## config.mk

```make
export PLATFORM = asap7
export DESIGN_NAME = cla_multiword_seq_flat
export DESIGN_NICKNAME = d
export VERILOG_FILES = /design/src/rtl/cla_pkg.sv /design/src/rtl/cla_multiword_seq_if.sv /design/src/rtl/cla_slice.sv /design/src/rtl/cla_multiword_seq.sv /design/src/flat_wrapper.sv
export SDC_FILE = /design/constraint.sdc
export NUM_CORES = 1
export LEC_CHECK = 0
export BUFFER_PORTS_ARGS = -buffer_cell BUFx2_ASAP7_75t_R
export CAP_MARGIN = 5
export CORE_MARGIN = 2
export CORE_UTILIZATION = 59
export CORNER = TC
export CTS_BUF_LIST = BUFx4_ASAP7_75t_R BUFx8_ASAP7_75t_R
export CTS_CLUSTER_DIAMETER = 10
export DETAILED_ROUTE_END_ITERATION = 10
export HOLD_SLACK_MARGIN = 10.0
export PLACE_DENSITY = 0.82
export SLEW_MARGIN = 20
export SYNTH_ARGS = -nofsm -noshare
export SYNTH_HDL_FRONTEND = slang
export SYNTH_SLANG_ARGS = --single-unit
```

## constraint.sdc

```tcl
# times in ps, capacitances in fF
create_clock -name clk -period 535 [get_ports clk]
set_input_delay 26.75 -clock clk [delete_from_list [all_inputs] [get_ports clk]]
set_output_delay 26.75 -clock clk [all_outputs]
set_load 1 [all_outputs]
```

## src/rtl/cla_pkg.sv

```systemverilog
// Shared types and constants for the multi-word carry-lookahead add/sub sequencer.
package cla_pkg;

  typedef enum logic [1:0] {
    ST_IDLE,
    ST_RUN,
    ST_DONE
  } cla_seq_state_t;

  localparam logic OP_ADD = 1'b0;
  localparam logic OP_SUB = 1'b1;

endpackage : cla_pkg

```

## src/rtl/cla_multiword_seq_if.sv

```systemverilog
// Request/result handshake bundle between the producer, the sequencer and the consumer.
interface cla_multiword_seq_if #(
    parameter int WIDTH = 4,
    parameter int WORDS = 4
) ();

    localparam int TOTAL = WIDTH * WORDS;

    logic             in_valid;
    logic             in_ready;
    logic             in_sub;
    logic [TOTAL-1:0] in_a;
    logic [TOTAL-1:0] in_b;
    logic             out_valid;
    logic             out_ready;
    logic [TOTAL-1:0] out_sum;
    logic             out_carry;

    // Producer/consumer side of the bundle.
    modport master (
        output in_valid, in_sub, in_a, in_b, out_ready,
        input  in_ready, out_valid, out_sum, out_carry
    );

    // Sequencer side of the bundle.
    modport slave (
        input  in_valid, in_sub, in_a, in_b, out_ready,
        output in_ready, out_valid, out_sum, out_carry
    );

endinterface : cla_multiword_seq_if

```

## src/rtl/cla_slice.sv

```systemverilog
// Combinational WIDTH-bit carry-lookahead adder; every internal carry is a flat
// sum-of-products over generate/propagate terms and the carry-in.
module cla_slice #(
    parameter int WIDTH = 4
) (
    input  logic [WIDTH-1:0] a,
    input  logic [WIDTH-1:0] b,
    input  logic             cin,
    output logic [WIDTH-1:0] sum,
    output logic             cout
);

    logic [WIDTH-1:0] gen;
    logic [WIDTH-1:0] prop;
    logic [WIDTH:0]   carry;

    assign gen  = a & b;
    assign prop = a ^ b;

    always_comb begin
        logic term_c;
        logic term_p;
        // NOTE: every variable written in a combinational block gets a value
        // before any branch or loop, otherwise synthesis infers a latch.
        carry    = '0;
        term_c   = 1'b0;
        term_p   = 1'b0;
        carry[0] = cin;
        // c[i+1] = g[i] | p[i]g[i-1] | ... | p[i..0]cin, expanded rather than rippled.
        for (int i = 0; i < WIDTH; i++) begin
            term_c = gen[i];
            term_p = prop[i];
            for (int j = i - 1; j >= 0; j--) begin
                term_c = term_c | (term_p & gen[j]);
                term_p = term_p & prop[j];
            end
            carry[i+1] = term_c | (term_p & cin);
        end
    end

    assign sum  = prop ^ carry[WIDTH-1:0];
    assign cout = carry[WIDTH];

endmodule : cla_slice

```

## src/rtl/cla_multiword_seq.sv

```systemverilog
// Adds or subtracts WORDS*WIDTH-bit operands one WIDTH-bit word per cycle, LSW first,
// reusing a single lookahead slice and carrying between words through a register.
module cla_multiword_seq
    import cla_pkg::*;
#(
    parameter int WIDTH = 4,
    parameter int WORDS = 4
) (
    input  logic                clk,
    input  logic                rst,
    cla_multiword_seq_if.slave  bus
);

    localparam int TOTAL = WIDTH * WORDS;
    localparam int IDX_W = $clog2(WORDS);
    localparam logic [IDX_W-1:0] IDX_LAST = IDX_W'(WORDS - 1);

    cla_seq_state_t   state_q, state_d;
    logic [TOTAL-1:0] a_q, a_d;
    logic [TOTAL-1:0] b_q, b_d;
    logic             sub_q, sub_d;
    logic [IDX_W-1:0] idx_q, idx_d;
    logic             carry_q, carry_d;
    logic [TOTAL-1:0] sum_q, sum_d;
    logic             cout_q, cout_d;

    logic             in_ready;
    logic [WIDTH-1:0] a_word;
    logic [WIDTH-1:0] b_word;
    logic [WIDTH-1:0] slice_sum;
    logic             slice_cout;

    assign in_ready = (state_q == ST_IDLE);

    // Subtraction is a + ~b + 1; the +1 enters as the initial carry.
    assign a_word = a_q[int'(idx_q)*WIDTH +: WIDTH];
    assign b_word = b_q[int'(idx_q)*WIDTH +: WIDTH] ^ {WIDTH{sub_q == OP_SUB}};

    cla_slice #(
        .WIDTH (WIDTH)
    ) u_slice (
        .a    (a_word),
        .b    (b_word),
        .cin  (carry_q),
        .sum  (slice_sum),
        .cout (slice_cout)
    );

    always_comb begin
        state_d = state_q;
        a_d     = a_q;
        b_d     = b_q;
        sub_d   = sub_q;
        idx_d   = idx_q;
        carry_d = carry_q;
        sum_d   = sum_q;
        cout_d  = cout_q;

        unique case (state_q)
            ST_IDLE: begin
                if (bus.in_valid && in_ready) begin
                    a_d     = bus.in_a;
                    b_d     = bus.in_b;
                    sub_d   = bus.in_sub;
                    carry_d = (bus.in_sub == OP_ADD) ? 1'b0 : 1'b1;
                    idx_d   = '0;
                    state_d = ST_RUN;
                end
            end
            ST_RUN: begin
                sum_d[int'(idx_q)*WIDTH +: WIDTH] = slice_sum;
                carry_d = slice_cout;
                if (idx_q == IDX_LAST) begin
                    cout_d  = slice_cout;
                    idx_d   = '0;
                    state_d = ST_DONE;
                end else begin
                    idx_d = idx_q + IDX_W'(1);
                end
            end
            ST_DONE: begin
                if (bus.out_ready) begin
                    state_d = ST_IDLE;
                end
            end
            default: state_d = ST_IDLE;
        endcase
    end

    always_ff @(posedge clk or posedge rst) begin
        if (rst) begin
            state_q <= ST_IDLE;
            a_q     <= '0;
            b_q     <= '0;
            sub_q   <= 1'b0;
            idx_q   <= '0;
            carry_q <= 1'b0;
            sum_q   <= '0;
            cout_q  <= 1'b0;
        end else begin
            // NOTE: registers update with non-blocking assignments so every flop
            // samples the pre-edge value of the others, independent of statement order.
            state_q <= state_d;
            a_q     <= a_d;
            b_q     <= b_d;
            sub_q   <= sub_d;
            idx_q   <= idx_d;
            carry_q <= carry_d;
            sum_q   <= sum_d;
            cout_q  <= cout_d;
        end
    end

    assign bus.in_ready  = in_ready;
    assign bus.out_valid = (state_q == ST_DONE);
    assign bus.out_sum   = sum_q;
    assign bus.out_carry = cout_q;

endmodule : cla_multiword_seq

```

## src/flat_wrapper.sv

```systemverilog
// flat-port wrapper written by rule: the top's interface ports become plain ports
module cla_multiword_seq_flat import cla_pkg::*;
#(
    parameter int WIDTH = 4,
    parameter int WORDS = 4
)
  (clk, rst, bus_in_valid, bus_in_sub, bus_in_a, bus_in_b, bus_out_ready, bus_in_ready, bus_out_valid, bus_out_sum, bus_out_carry);
  cla_multiword_seq_if #(.WIDTH(WIDTH), .WORDS(WORDS)) bus_i ();
  input  logic clk;
  input  logic rst;
  input wire logic [$bits(bus_i.in_valid)-1:0] bus_in_valid;
  input wire logic [$bits(bus_i.in_sub)-1:0] bus_in_sub;
  input wire logic [$bits(bus_i.in_a)-1:0] bus_in_a;
  input wire logic [$bits(bus_i.in_b)-1:0] bus_in_b;
  input wire logic [$bits(bus_i.out_ready)-1:0] bus_out_ready;
  output wire logic [$bits(bus_i.in_ready)-1:0] bus_in_ready;
  output wire logic [$bits(bus_i.out_valid)-1:0] bus_out_valid;
  output wire logic [$bits(bus_i.out_sum)-1:0] bus_out_sum;
  output wire logic [$bits(bus_i.out_carry)-1:0] bus_out_carry;
  assign bus_i.in_valid = bus_in_valid;
  assign bus_i.in_sub = bus_in_sub;
  assign bus_i.in_a = bus_in_a;
  assign bus_i.in_b = bus_in_b;
  assign bus_i.out_ready = bus_out_ready;
  assign bus_in_ready = bus_i.in_ready;
  assign bus_out_valid = bus_i.out_valid;
  assign bus_out_sum = bus_i.out_sum;
  assign bus_out_carry = bus_i.out_carry;
  cla_multiword_seq #(.WIDTH(WIDTH), .WORDS(WORDS)) u_core (.clk(clk), .rst(rst), .bus(bus_i));
endmodule
```

==> results.yml, run 1 <==
cells_and_area:
  fraction_of_final_layout_cells_sized_beyond_drive_strength_1_pct: 45.9
  synthToLayoutAreaGrowth_pct: 29.1
  antenna_cells_inserted: 0
  finalNetCount: 519
  count_of_filler_cells_inserted_in_the_layout: 361
  post_layout_nonfiller_instances: 543
power:
  p_sw_uw: 359
  power.clock.fraction_pct: 7.8
  share_seq_of_total_power_pct: 29.3
  leakagePower_uw: 0.0375
  power-per-cell-area_mw_per_mm2: 15400
  fraction_of_power_spent_switching_nets_pct: 40.6
  p_comb_share_pct: 62.9
  power_report.internal_total_uw: 526
  peakVddDrop_v: 0.00392
global_route:
  first_pass_grt_wire_length_mm: 1.54
  maximum_number_of_pins_on_one_net_before_global_route_repair: 56
  globalRoute.totalOverflow: 0
  grt_pass1_vias: 3180
  grt_util_all_layers_pct: 7.10
setup_path:
  startpoint_type: "register"
  cp-endpoint: "u_core.bus.out_sum[10]$_DFFE_PP0P_"
  timing.rr.end: "u_core.bus.out_sum[10]$_DFFE_PP0P_"
  worst-endpoint-required_ps: 578
  end_kind: "register"
  reg2reg_setup_slack_ps: 114
  worst-path-max-fanout: 17
  critPathKind: "register to register"
  worst-endpoint-arrival_ps: 463
  ff2ff_path_depth: 10
  worst_setup_path_startpoint: "u_core.idx_q[0]$_DFFE_PP0P_"
  timing.rr.start: "u_core.idx_q[0]$_DFFE_PP0P_"
synth:
  synthCells: 308
  synth.largest_area_cell: "DFFASRHQNx1_ASAP7_75t_R"
  synth.most_common_cell: "DFFASRHQNx1_ASAP7_75t_R"
  ys_dominant_reg_cell: "DFFASRHQNx1_ASAP7_75t_R"
  synth_top_area_share_pct: 46.8
  synth_commonest_cells: "DFFASRHQNx1_ASAP7_75t_R (55), INVx1_ASAP7_75t_R (40), OA21x2_ASAP7_75t_R (40)"
  synth_seq_area_share_pct: 46.8
  synth.top_cells.by_area: "DFFASRHQNx1_ASAP7_75t_R (47%), OA21x2_ASAP7_75t_R (9.2%), NAND2x1_ASAP7_75t_R (7.7%)"
  postSynth.asyncResetShare_pct: 100
  ys_types: 33
  synth_area_per_cell_sq_um: 0.145
  yosysWarnings: 1
  mappedNetlistArea_sq_um: 44.6
  synth-seq-cells: 55
floorplan:
  starting_density_of_the_core_pct: 61.7
  die_height_um: 12.7
  die_outline_area_sq_um: 161
  pin_count: 56
  number_of_rows_created_at_floorplan: 31
  die_width_um: 12.7
  design.core.area_sq_um: 72.3
clock_network:
  cts_setup_buffers: 0
  post_cts_resize_count: 0
  cts_max_path_buffers: 2
  cts_buffers: 5
  tritoncts: "built"
  htree_levels: 2
  ctsHoldBuffers: 68
  cts.sink_count: 55
  path_clk_slew_ps: 31
  clk_latency_ps: 59
  root_buffer: "BUFx4_ASAP7_75t_R"
drt:
  drt_drc_violations_left: 0
  drt_wl_total_um: 926
  num_vias: 3330
  drt.antenna.violating_nets: 0
  wire_per_inst_um: 1.71
  initialDrtViolationCount: 80
  detail_route.vias_per_cell: 6.13
  dr.pass1.iters: 4
sta:
  finalSetupViolations: 0
  slew_headroom_pct: 26.3
  whs_ps: 18.7
  grt_setup_unrepaired: "false"
  period_needed_ps: 421
  final_max_slew_viol_count: 0
  timing.setup.tns_ps: 0
  achievable-frequency_ghz: 2.38
  finalHoldViolCount: 0
  timing.clock.skew_ps: 4.29
  fin_crit_sh_pct: 78.6
  max_slew.worst_pin.slew_ps: 236
  fin_ws_ps: 114
placement:
  place.detailed.instances: 467
  dp_hpwl_um: 651
  post-place-ws_ps: 122
  globalplace.congestion: 0.556
  placement.io_buffers: 55
flow_run:
  maxCapViolCount: 0
run_status:
  outcome: "finished, final reports clean"
worst_hold_path:
  timing.hold.worst.class: "primary input to register"
power groups by stage:
| stage | Clock [uW] | Sequential, uW | Combinational [uW] |
|---|---|---|---|
| 3_5_place_dp | 0 | 263 | 547 |
| 2_1_floorplan | 0 | 254 | 498 |
| 3_3_place_gp | 0 | 263 | 540 |
| 4_1_cts | 69.0 | 259 | 556 |
| 5_1_grt | 72.1 | 263 | 585 |
| 6_report | 69.0 | 259 | 557 |
final cells by class:
cell class,instances,area [sq um],area share (%)
Sequential cell,55,20.8,36.2
Tap cell,62,1.81,3.14
Tie cell,55,2.41,4.18
Inverter,42,1.90,3.29
Clock buffer,8,0.962,1.67
Timing Repair Buffer,127,9.37,16.3
Multi-Input combinational cell,194,20.3,35.2
critical path: stages, from the launching register on:
cell and delay (ps):
DFFASRHQNx1_ASAP7_75t_R 88, BUFx3_ASAP7_75t_R 47, NAND2x1_ASAP7_75t_R 12, OA211x2_ASAP7_75t_R 45, NOR2x1_ASAP7_75t_R 22, XNOR2x2_ASAP7_75t_R 40, FAx1_ASAP7_75t_R 24, XNOR2x2_ASAP7_75t_R 42
XNOR2x2_ASAP7_75t_R 27, XNOR2x2_ASAP7_75t_R 32, AO21x1_ASAP7_75t_R 20
placed cells by master, fill, tap and decap left out:
cell,instances
INVx1_ASAP7_75t_R,39
FAx1_ASAP7_75t_R,2
AND3x1_ASAP7_75t_R,5
OA211x2_ASAP7_75t_R,11
AO211x2_ASAP7_75t_R,1
AO31x2_ASAP7_75t_R,1
XNOR2x2_ASAP7_75t_R,6
INVx3_ASAP7_75t_R,1
OA222x2_ASAP7_75t_R,1
TIEHIx1_ASAP7_75t_R,55
DFFASRHQNx1_ASAP7_75t_R,55
NOR2x1_ASAP7_75t_R,13
AND2x2_ASAP7_75t_R,11
BUFx4_ASAP7_75t_R,6
BUFx2_ASAP7_75t_R,123
OR3x1_ASAP7_75t_R,5
AOI221x1_ASAP7_75t_R,4
AOI211x1_ASAP7_75t_R,2
BUFx8_ASAP7_75t_R,2
INVx2_ASAP7_75t_R,2
AO21x1_ASAP7_75t_R,29
OR2x2_ASAP7_75t_R,6
OR4x1_ASAP7_75t_R,2
XOR2x2_ASAP7_75t_R,1
AND2x4_ASAP7_75t_R,2
OR5x2_ASAP7_75t_R,1
OA221x2_ASAP7_75t_R,1
BUFx3_ASAP7_75t_R,3
AND4x1_ASAP7_75t_R,4
NAND2x1_ASAP7_75t_R,39
OA21x2_ASAP7_75t_R,40
OAI21x1_ASAP7_75t_R,4
BUFx6f_ASAP7_75t_R,1
AO32x1_ASAP7_75t_R,1
AOI21x1_ASAP7_75t_R,1
NAND2x2_ASAP7_75t_R,1
cells by family after synthesis:
family / count (synthesis) / share of synthesized area (%)
xor gates and xnor gates: 7 / 2.52
adders and majority gates: 2 / 0.916
AOI/OAI and AO/OA: 96 / 23.9
other: 1 / 0.0981
DFF: 55 / 46.8
buffers and inverters: 58 / 7.68
and+or+nand+nor: 89 / 18.1
how the worst min path moves through the flow:
stage / cells past startpoint / from / endpoint
3_3_place_gp: 3 / bus_in_a[5] / u_core.a_q[5]$_DFFE_PP0P_
4_1_cts: 5 / bus_in_a[5] / u_core.a_q[5]$_DFFE_PP0P_
2_1_floorplan: 2 / bus_in_a[5] / u_core.a_q[5]$_DFFE_PP0P_
5_1_grt: 4 / bus_in_a[4] / u_core.a_q[4]$_DFFE_PP0P_
6_report: 4 / bus_in_a[6] / u_core.a_q[6]$_DFFE_PP0P_
3_5_place_dp: 3 / bus_in_a[5] / u_core.a_q[5]$_DFFE_PP0P_
stage by stage:
| stage | instance area (sq um) | util, % | power (uW) |
|---|---|---|---|
| 2_1_floorplan | 46.9 | - | 752 |
| 3_3_place_gp | 51.6 | 71.4 | 803 |
| 3_5_place_dp | 51.6 | 71.4 | 810 |
| 4_1_cts | 57.6 | 79.6 | 884 |
| 5_1_grt | 57.6 | 79.6 | 920 |
| 6_report | 57.6 | 79.6 | 886 |
registers in the layout (all words and copies together) (netlist names):
signal,count
u_core.idx_q,2
u_core.a_q,16
u_core.bus.out_sum,16
u_core.bus.out_carry,1
u_core.carry_q,1
u_core.b_q,16
u_core.sub_q,1
u_core.state_q,2
routing by layer:
layer / part of all wire (%) / up-vias / global-route usage (%) / wire, um
M6: 0 / 0 / 0 / 0
M5: 3.5 / 0 / 1.98 / 32
M7: 0 / - / 0 / 0
M3: 52 / 192 / 15.4 / 485
M4: 8.3 / 29 / 2.42 / 77
M1: - / 1300 / - / -
M2: 36 / 1809 / 14.5 / 331
Power figures use the tool's default switching activity.
==> run 2: changes to the inputs <==
--- a/config.mk
+++ b/config.mk
@@ -8,13 +8,13 @@
 export BUFFER_PORTS_ARGS = -buffer_cell BUFx2_ASAP7_75t_R
 export CAP_MARGIN = 5
 export CORE_MARGIN = 2
-export CORE_UTILIZATION = 59
+export CORE_UTILIZATION = 53
 export CORNER = TC
 export CTS_BUF_LIST = BUFx4_ASAP7_75t_R BUFx8_ASAP7_75t_R
 export CTS_CLUSTER_DIAMETER = 10
 export DETAILED_ROUTE_END_ITERATION = 10
 export HOLD_SLACK_MARGIN = 10.0
-export PLACE_DENSITY = 0.82
+export PLACE_DENSITY = 0.78
 export SLEW_MARGIN = 20
 export SYNTH_ARGS = -nofsm -noshare
 export SYNTH_HDL_FRONTEND = slang
==> constraint.sdc (replaced) <==
# times in ps, capacitances in fF
create_clock -name clk -period 350 [get_ports clk]
set_input_delay 17.5 -clock clk [delete_from_list [all_inputs] [get_ports clk]]
set_output_delay 17.5 -clock clk [all_outputs]
set_load 1 [all_outputs]
==> run 2 against run 1 <==
- the flow now finishes with violations (negative setup slack)
- die area rose by 7.7%
- global-route usage up 0.21 points
- cell count up 11%
- via count up 9.0%
- critical path depth unchanged
- setup slack got worse by 160 ps
- hold slack got worse by 6.5 ps
- sequential cell count unchanged
- clock skew up 0.67 ps
- first-iteration DRC count is 21% lower
- sequential power grew 50%
- critical endpoint is now u_core.bus.out_sum[2]$_DFFE_PP0P_
==> results.yml, run 2 (same netlist as run 1, synthesis figures left out) <==
placement:
  placement.io_buffers: 55
  dp_hpwl_um: 673
  post-place-ws_ps: -44.3
  globalplace.congestion: 0.572
global_route:
  globalRoute.totalOverflow: 0
  groute.layer.m2.usage_pct: 14.7
  grt_util_all_layers_pct: 7.30
  first_pass_grt_wire_length_mm: 1.69
  grt-busiest-layer: "M3"
  globalRoutem4Util_pct: 2.45
  m3_usage_in_global_routing_pct: 16.2
  maximum_number_of_pins_on_one_net_before_global_route_repair: 56
  grt_pass1_vias: 3548
clock_network:
  htree_levels: 2
  clk_latency_ps: 61
  tritoncts: "built"
  root_buffer: "BUFx4_ASAP7_75t_R"
  cts.sink_count: 55
  cts_max_path_buffers: 2
  cts_buffers: 5
  path_clk_slew_ps: 32
sta:
  timing.clock.skew_ps: 4.96
  timing.setup.tns_ps: -295
  achievable-frequency_ghz: 2.51
  max_slew.worst_pin.slew_ps: 123
  finalHoldViolCount: 0
  period_needed_ps: 398
  fin_ws_ps: -48.5
  slew_headroom_pct: 61.5
  fin_crit_sh_pct: 114
  final_max_slew_viol_count: 0
  grt_setup_unrepaired: "true"
  finalSetupViolations: 14
floorplan:
  design.core.area_sq_um: 80.8
  die_height_um: 13.2
  die_outline_area_sq_um: 173
  pin_count: 56
  number_of_rows_created_at_floorplan: 33
  starting_density_of_the_core_pct: 55.2
  die_width_um: 13.2
run_status:
  outcome: "complete, but fails checks"
  failed_checks: "negative setup slack"
drt:
  detail_route.vias_per_cell: 6.01
  drt_wl_total_mm: 1.04
  route.m4.wl_um: 102
  initialDrtViolationCount: 63
  route.m3.wl_um: 549
  wire_per_inst_um: 1.72
  drt_drc_violations_left: 0
  m2_length_um: 353
  dr.pass1.iters: 4
  num_vias: 3631
  drt.antenna.violating_nets: 0
setup_path:
  worst-endpoint-arrival_ps: 441
  startpoint_type: "register"
  end_kind: "register"
  worst-endpoint-required_ps: 393
  critPathKind: "register to register"
  worst-path-max-fanout: 19
cells_and_area:
  antenna_cells_inserted: 0
  fraction_of_final_layout_cells_sized_beyond_drive_strength_1_pct: 51.9
  layout_common_cells: "BUFx2_ASAP7_75t_R (159), DFFASRHQNx1_ASAP7_75t_R (55), TIEHIx1_ASAP7_75t_R (55)"
  finalNetCount: 576
  count_of_filler_cells_inserted_in_the_layout: 405
  layout_commonest_cell: "BUFx2_ASAP7_75t_R"
  synthToLayoutAreaGrowth_pct: 39.8
power:
  peakVddDrop_v: 0.00966
  leakagePower_uw: 0.0429
  power-per-cell-area_mw_per_mm2: 23900
flow_run:
  maxCapViolCount: 0
worst_hold_path:
  timing.hold.worst.class: "primary input to async pin"
[run 2: cell types whose count changed in the layout (fill, tap and decap cells not counted), moves of 2 or more]
cell,before,now
BUFx2_ASAP7_75t_R,123,159
BUFx3_ASAP7_75t_R,3,21
INVx4_ASAP7_75t_R,0,2
BUFx8_ASAP7_75t_R,2,0
[run 2: layout make-up]
| type | instances | area [sq um] | area share [%] |
|---|---|---|---|
| Sequential cell | 55 | 20.8 | 33.4 |
| Multi-Input combinational cell | 194 | 20.3 | 32.5 |
| Timing Repair Buffer | 184 | 14.2 | 22.8 |
| Tie cell | 55 | 2.41 | 3.86 |
| Tap cell | 66 | 1.92 | 3.09 |
| Inverter | 42 | 1.90 | 3.04 |
| Clock buffer | 5 | 0.510 | 0.819 |
| Clock inverter | 3 | 0.233 | 0.374 |
[run 2: power by group]
group | internal [uW] | switching [uW]
logic | 537 | 473
registers | 328 | 60.3
clock network | 29.7 | 61.3
[run 2: final timing paths]
kind | slack, ps | depth (start not counted) | end | startpoint
max | -48 | 10 | u_core.bus.out_sum[2]$_DFFE_PP0P_ | u_core.idx_q[0]$_DFFE_PP0P_
min | 12 | 5 | u_core.bus.out_sum[4]$_DFFE_PP0P_ | rst
max reg2reg | -48 | 10 | u_core.bus.out_sum[2]$_DFFE_PP0P_ | u_core.idx_q[0]$_DFFE_PP0P_
min reg2reg | 65 | 1 | u_core.bus.out_sum[7]$_DFFE_PP0P_ | u_core.bus.out_sum[7]$_DFFE_PP0P_
max in group asynchronous | 302 | 5 | u_core.bus.out_sum[3]$_DFFE_PP0P_ | rst
min in group clk | 13 | 3 | u_core.sub_q$_DFFE_PP0P_ | bus_in_valid
[run 2: per-layer routing]
layer  vias up  share of wire (%)
M1        1414                  -
M2        1966                 34
M3         213                 53
M4          38                9.8
M5           0                3.2
M6           0                  0
M7           -                  0
[run 2: per-stage QoR]
stage	util, %	power [uW]	hold slack, ps	area (sq um)	std cells
after floorplan	-	1160	23.4	47.3	362
after global placement	66.2	1310	42.2	53.5	490
after detailed placement	66.2	1320	42.7	53.5	490
after CTS	75.9	1480	10.2	61.4	596
after global routing	77.1	1540	10.5	62.3	604
final	77.1	1490	12.1	62.3	604
[run 2: critical path, cell delays in order (launching register included)]
cell and delay (ps):
DFFASRHQNx1_ASAP7_75t_R 68, BUFx3_ASAP7_75t_R 40, NAND2x1_ASAP7_75t_R 13, OA211x2_ASAP7_75t_R 35
AO21x1_ASAP7_75t_R 28, FAx1_ASAP7_75t_R 41, FAx1_ASAP7_75t_R 28, XNOR2x2_ASAP7_75t_R 35
XNOR2x2_ASAP7_75t_R 34, XNOR2x2_ASAP7_75t_R 33, AO21x1_ASAP7_75t_R 21
[run 2: repair_timing]
item,4_1_cts,5_1_grt
pin swaps,3,0
hold buffers,98,6
gates resized for setup,1,0
setup buffers,0,0
endpoints found under the setup margin,14,17
endpoints found under the hold margin,35,16
==> run 3: changes to the inputs <==
--- a/config.mk
+++ b/config.mk
@@ -5,7 +5,7 @@
 export SDC_FILE = /design/constraint.sdc
 export NUM_CORES = 1
 export LEC_CHECK = 0
-export BUFFER_PORTS_ARGS = -buffer_cell BUFx2_ASAP7_75t_R
+export BUFFER_PORTS_ARGS = -buffer_cell BUFx4_ASAP7_75t_R
 export CAP_MARGIN = 5
 export CORE_MARGIN = 2
 export CORE_UTILIZATION = 53
==> run 3 against run 2 <==
- combinational power decreased by 5%
- wire length is 12% lower
- critical endpoint unchanged
- the run still ends with negative setup slack unresolved
- clock power rose by 5.2%
- sequential cell count did not move
- via count is 7.4% lower
==> results.yml, run 3 (same netlist as run 1, synthesis figures left out) <==
sta:
  fin_crit_sh_pct: 113
  timing.setup.tns_ps: -280
  achievable-frequency_ghz: 2.53
  grt_setup_unrepaired: "true"
  slew_headroom_pct: 25.9
  final_max_slew_viol_count: 0
  timing.clock.skew_ps: 4.55
  finalHoldViolCount: 0
  max_slew.worst_pin.slew_ps: 237
  fin_ws_ps: -45.5
  finalSetupViolations: 13
  period_needed_ps: 395
drt:
  detail_route.vias_per_cell: 5.96
  initialDrtViolationCount: 93
  num_vias: 3362
  drt_wl_total_um: 913
  dr.pass1.iters: 4
  drt_drc_violations_left: 0
  wire_per_inst_um: 1.62
  drt.antenna.violating_nets: 0
flow_run:
  maxCapViolCount: 0
floorplan:
  starting_density_of_the_core_pct: 55.2
  pin_count: 56
  number_of_rows_created_at_floorplan: 33
  die_outline_area_sq_um: 173
  die_height_um: 13.2
  die_width_um: 13.2
  design.core.area_sq_um: 80.8
power:
  power-per-cell-area_mw_per_mm2: 23700
  leakagePower_uw: 0.0424
  peakVddDrop_v: 0.00941
setup_path:
  worst-path-max-fanout: 5
  end_kind: "register"
  worst-endpoint-arrival_ps: 439
  startpoint_type: "register"
  critPathKind: "register to register"
  worst-endpoint-required_ps: 393
worst_hold_path:
  timing.hold.worst.class: "primary input to register"
cells_and_area:
  layout_common_cells: "BUFx2_ASAP7_75t_R (68), BUFx4_ASAP7_75t_R (60), DFFASRHQNx1_ASAP7_75t_R (55), TIEHIx1_ASAP7_75t_R (55), OA21x2_ASAP7_75t_R (40)"
  post_layout_nonfiller_instances: 564
  layout_commonest_cell: "BUFx2_ASAP7_75t_R"
  fraction_of_final_layout_cells_sized_beyond_drive_strength_1_pct: 48.0
  final_core_util_pct: 75.2
  stdcell_area_sq_um: 60.8
  finalNetCount: 536
  antenna_cells_inserted: 0
  synthToLayoutAreaGrowth_pct: 36.3
global_route:
  grt_pass1_vias: 3197
  globalRoute.totalOverflow: 0
  maximum_number_of_pins_on_one_net_before_global_route_repair: 56
  first_pass_grt_wire_length_mm: 1.53
  grt_util_all_layers_pct: 6.40
placement:
  dp_hpwl_um: 650
  post-place-ws_ps: -42.7
  place.detailed.instances: 488
  dp_area_sq_um: 55.0
  globalplace.congestion: 0.575
  placement.io_buffers: 55
clock_network:
  clk_latency_ps: 59
  root_buffer: "BUFx4_ASAP7_75t_R"
  cts_setup_buffers: 0
  cts_buffers: 5
  cts_max_path_buffers: 2
  path_clk_slew_ps: 30
  htree_levels: 2
  cts.sink_count: 55
  tritoncts: "built"
run_status:
  outcome: "complete, but fails checks"
  failed_checks: "negative setup slack"
[run 3: cell count changes in the layout (fill, tap and decap cells not counted), moves of 2 or more]
cell	previous run	this run
BUFx4_ASAP7_75t_R	5	60
INVx4_ASAP7_75t_R	2	0
BUFx3_ASAP7_75t_R	21	17
BUFx2_ASAP7_75t_R	159	68
[run 3: path summary, 6_finish.rpt]
path	startpoint	end	slack, ps	cells past startpoint
setup / recovery	u_core.idx_q[0]$_DFFE_PP0P_	u_core.bus.out_sum[2]$_DFFE_PP0P_	-45	11
hold / removal	bus_in_valid	u_core.a_q[7]$_DFFE_PP0P_	11	3
setup reg to reg	u_core.idx_q[0]$_DFFE_PP0P_	u_core.bus.out_sum[2]$_DFFE_PP0P_	-45	11
hold reg to reg	u_core.bus.out_sum[3]$_DFFE_PP0P_	u_core.bus.out_sum[3]$_DFFE_PP0P_	66	1
min in group asynchronous	rst	u_core.b_q[9]$_DFFE_PP0P_	16	2
max in group asynchronous	rst	u_core.a_q[12]$_DFFE_PP0P_	284	2
[run 3: final cells by class]
class / count / area [sq um]
clock buffers: 6 / 0.685
clock inverters: 2 / 0.131
fillers: 405 / 20.0
inverters: 42 / 1.90
multi-input cells: 194 / 20.3
flip-flops and latches: 55 / 20.8
well taps: 66 / 1.92
tie cells: 55 / 2.41
repair buffers: 144 / 12.6
[run 3: worst max-delay path, cell delays in order, from the launching register on]
cell                     delay, ps
DFFASRHQNx1_ASAP7_75t_R         68
BUFx3_ASAP7_75t_R               29
OR2x2_ASAP7_75t_R               26
OAI21x1_ASAP7_75t_R              8
AO21x1_ASAP7_75t_R              23
XNOR2x2_ASAP7_75t_R             37
FAx1_ASAP7_75t_R                37
FAx1_ASAP7_75t_R                28
XNOR2x2_ASAP7_75t_R             35
XNOR2x2_ASAP7_75t_R             35
XNOR2x2_ASAP7_75t_R             32
AO21x1_ASAP7_75t_R              21
[run 3: stage by stage]
stage | hold slack, ps | power, uW
2_1_floorplan | 23.4 | 1160
3_3_place_gp | 49.5 | 1330
3_5_place_dp | 49.9 | 1340
4_1_cts | 10.8 | 1440
5_1_grt | 11.7 | 1500
6_report | 10.9 | 1440
[run 3: metal layers]
metal  part of all wire [%]  global-route usage [%]  routed length [um]
M2                       38                    14.2                 344
M3                       50                    13.4                 458
M4                      9.5                    2.07                  87
M5                      2.4                    1.36                  22
M6                        0                       0                   0
M7                        0                       0                   0
[run 3: power by group]
group | leakage [uW] | switching, uW | internal, uW | total (uW)
Sequential | 0.0102 | 59.6 | 329 | 388
Clock | 0.000964 | 58.1 | 37.6 | 95.8
Combinational | 0.0313 | 449 | 509 | 958
[run 3: timing repair]
item                                   CTS  global route
pin swaps                                3             0
gates resized for setup                  2             0
setup endpoints to repair               12            14
endpoints found under the hold margin   35             0
hold buffers                            68             0
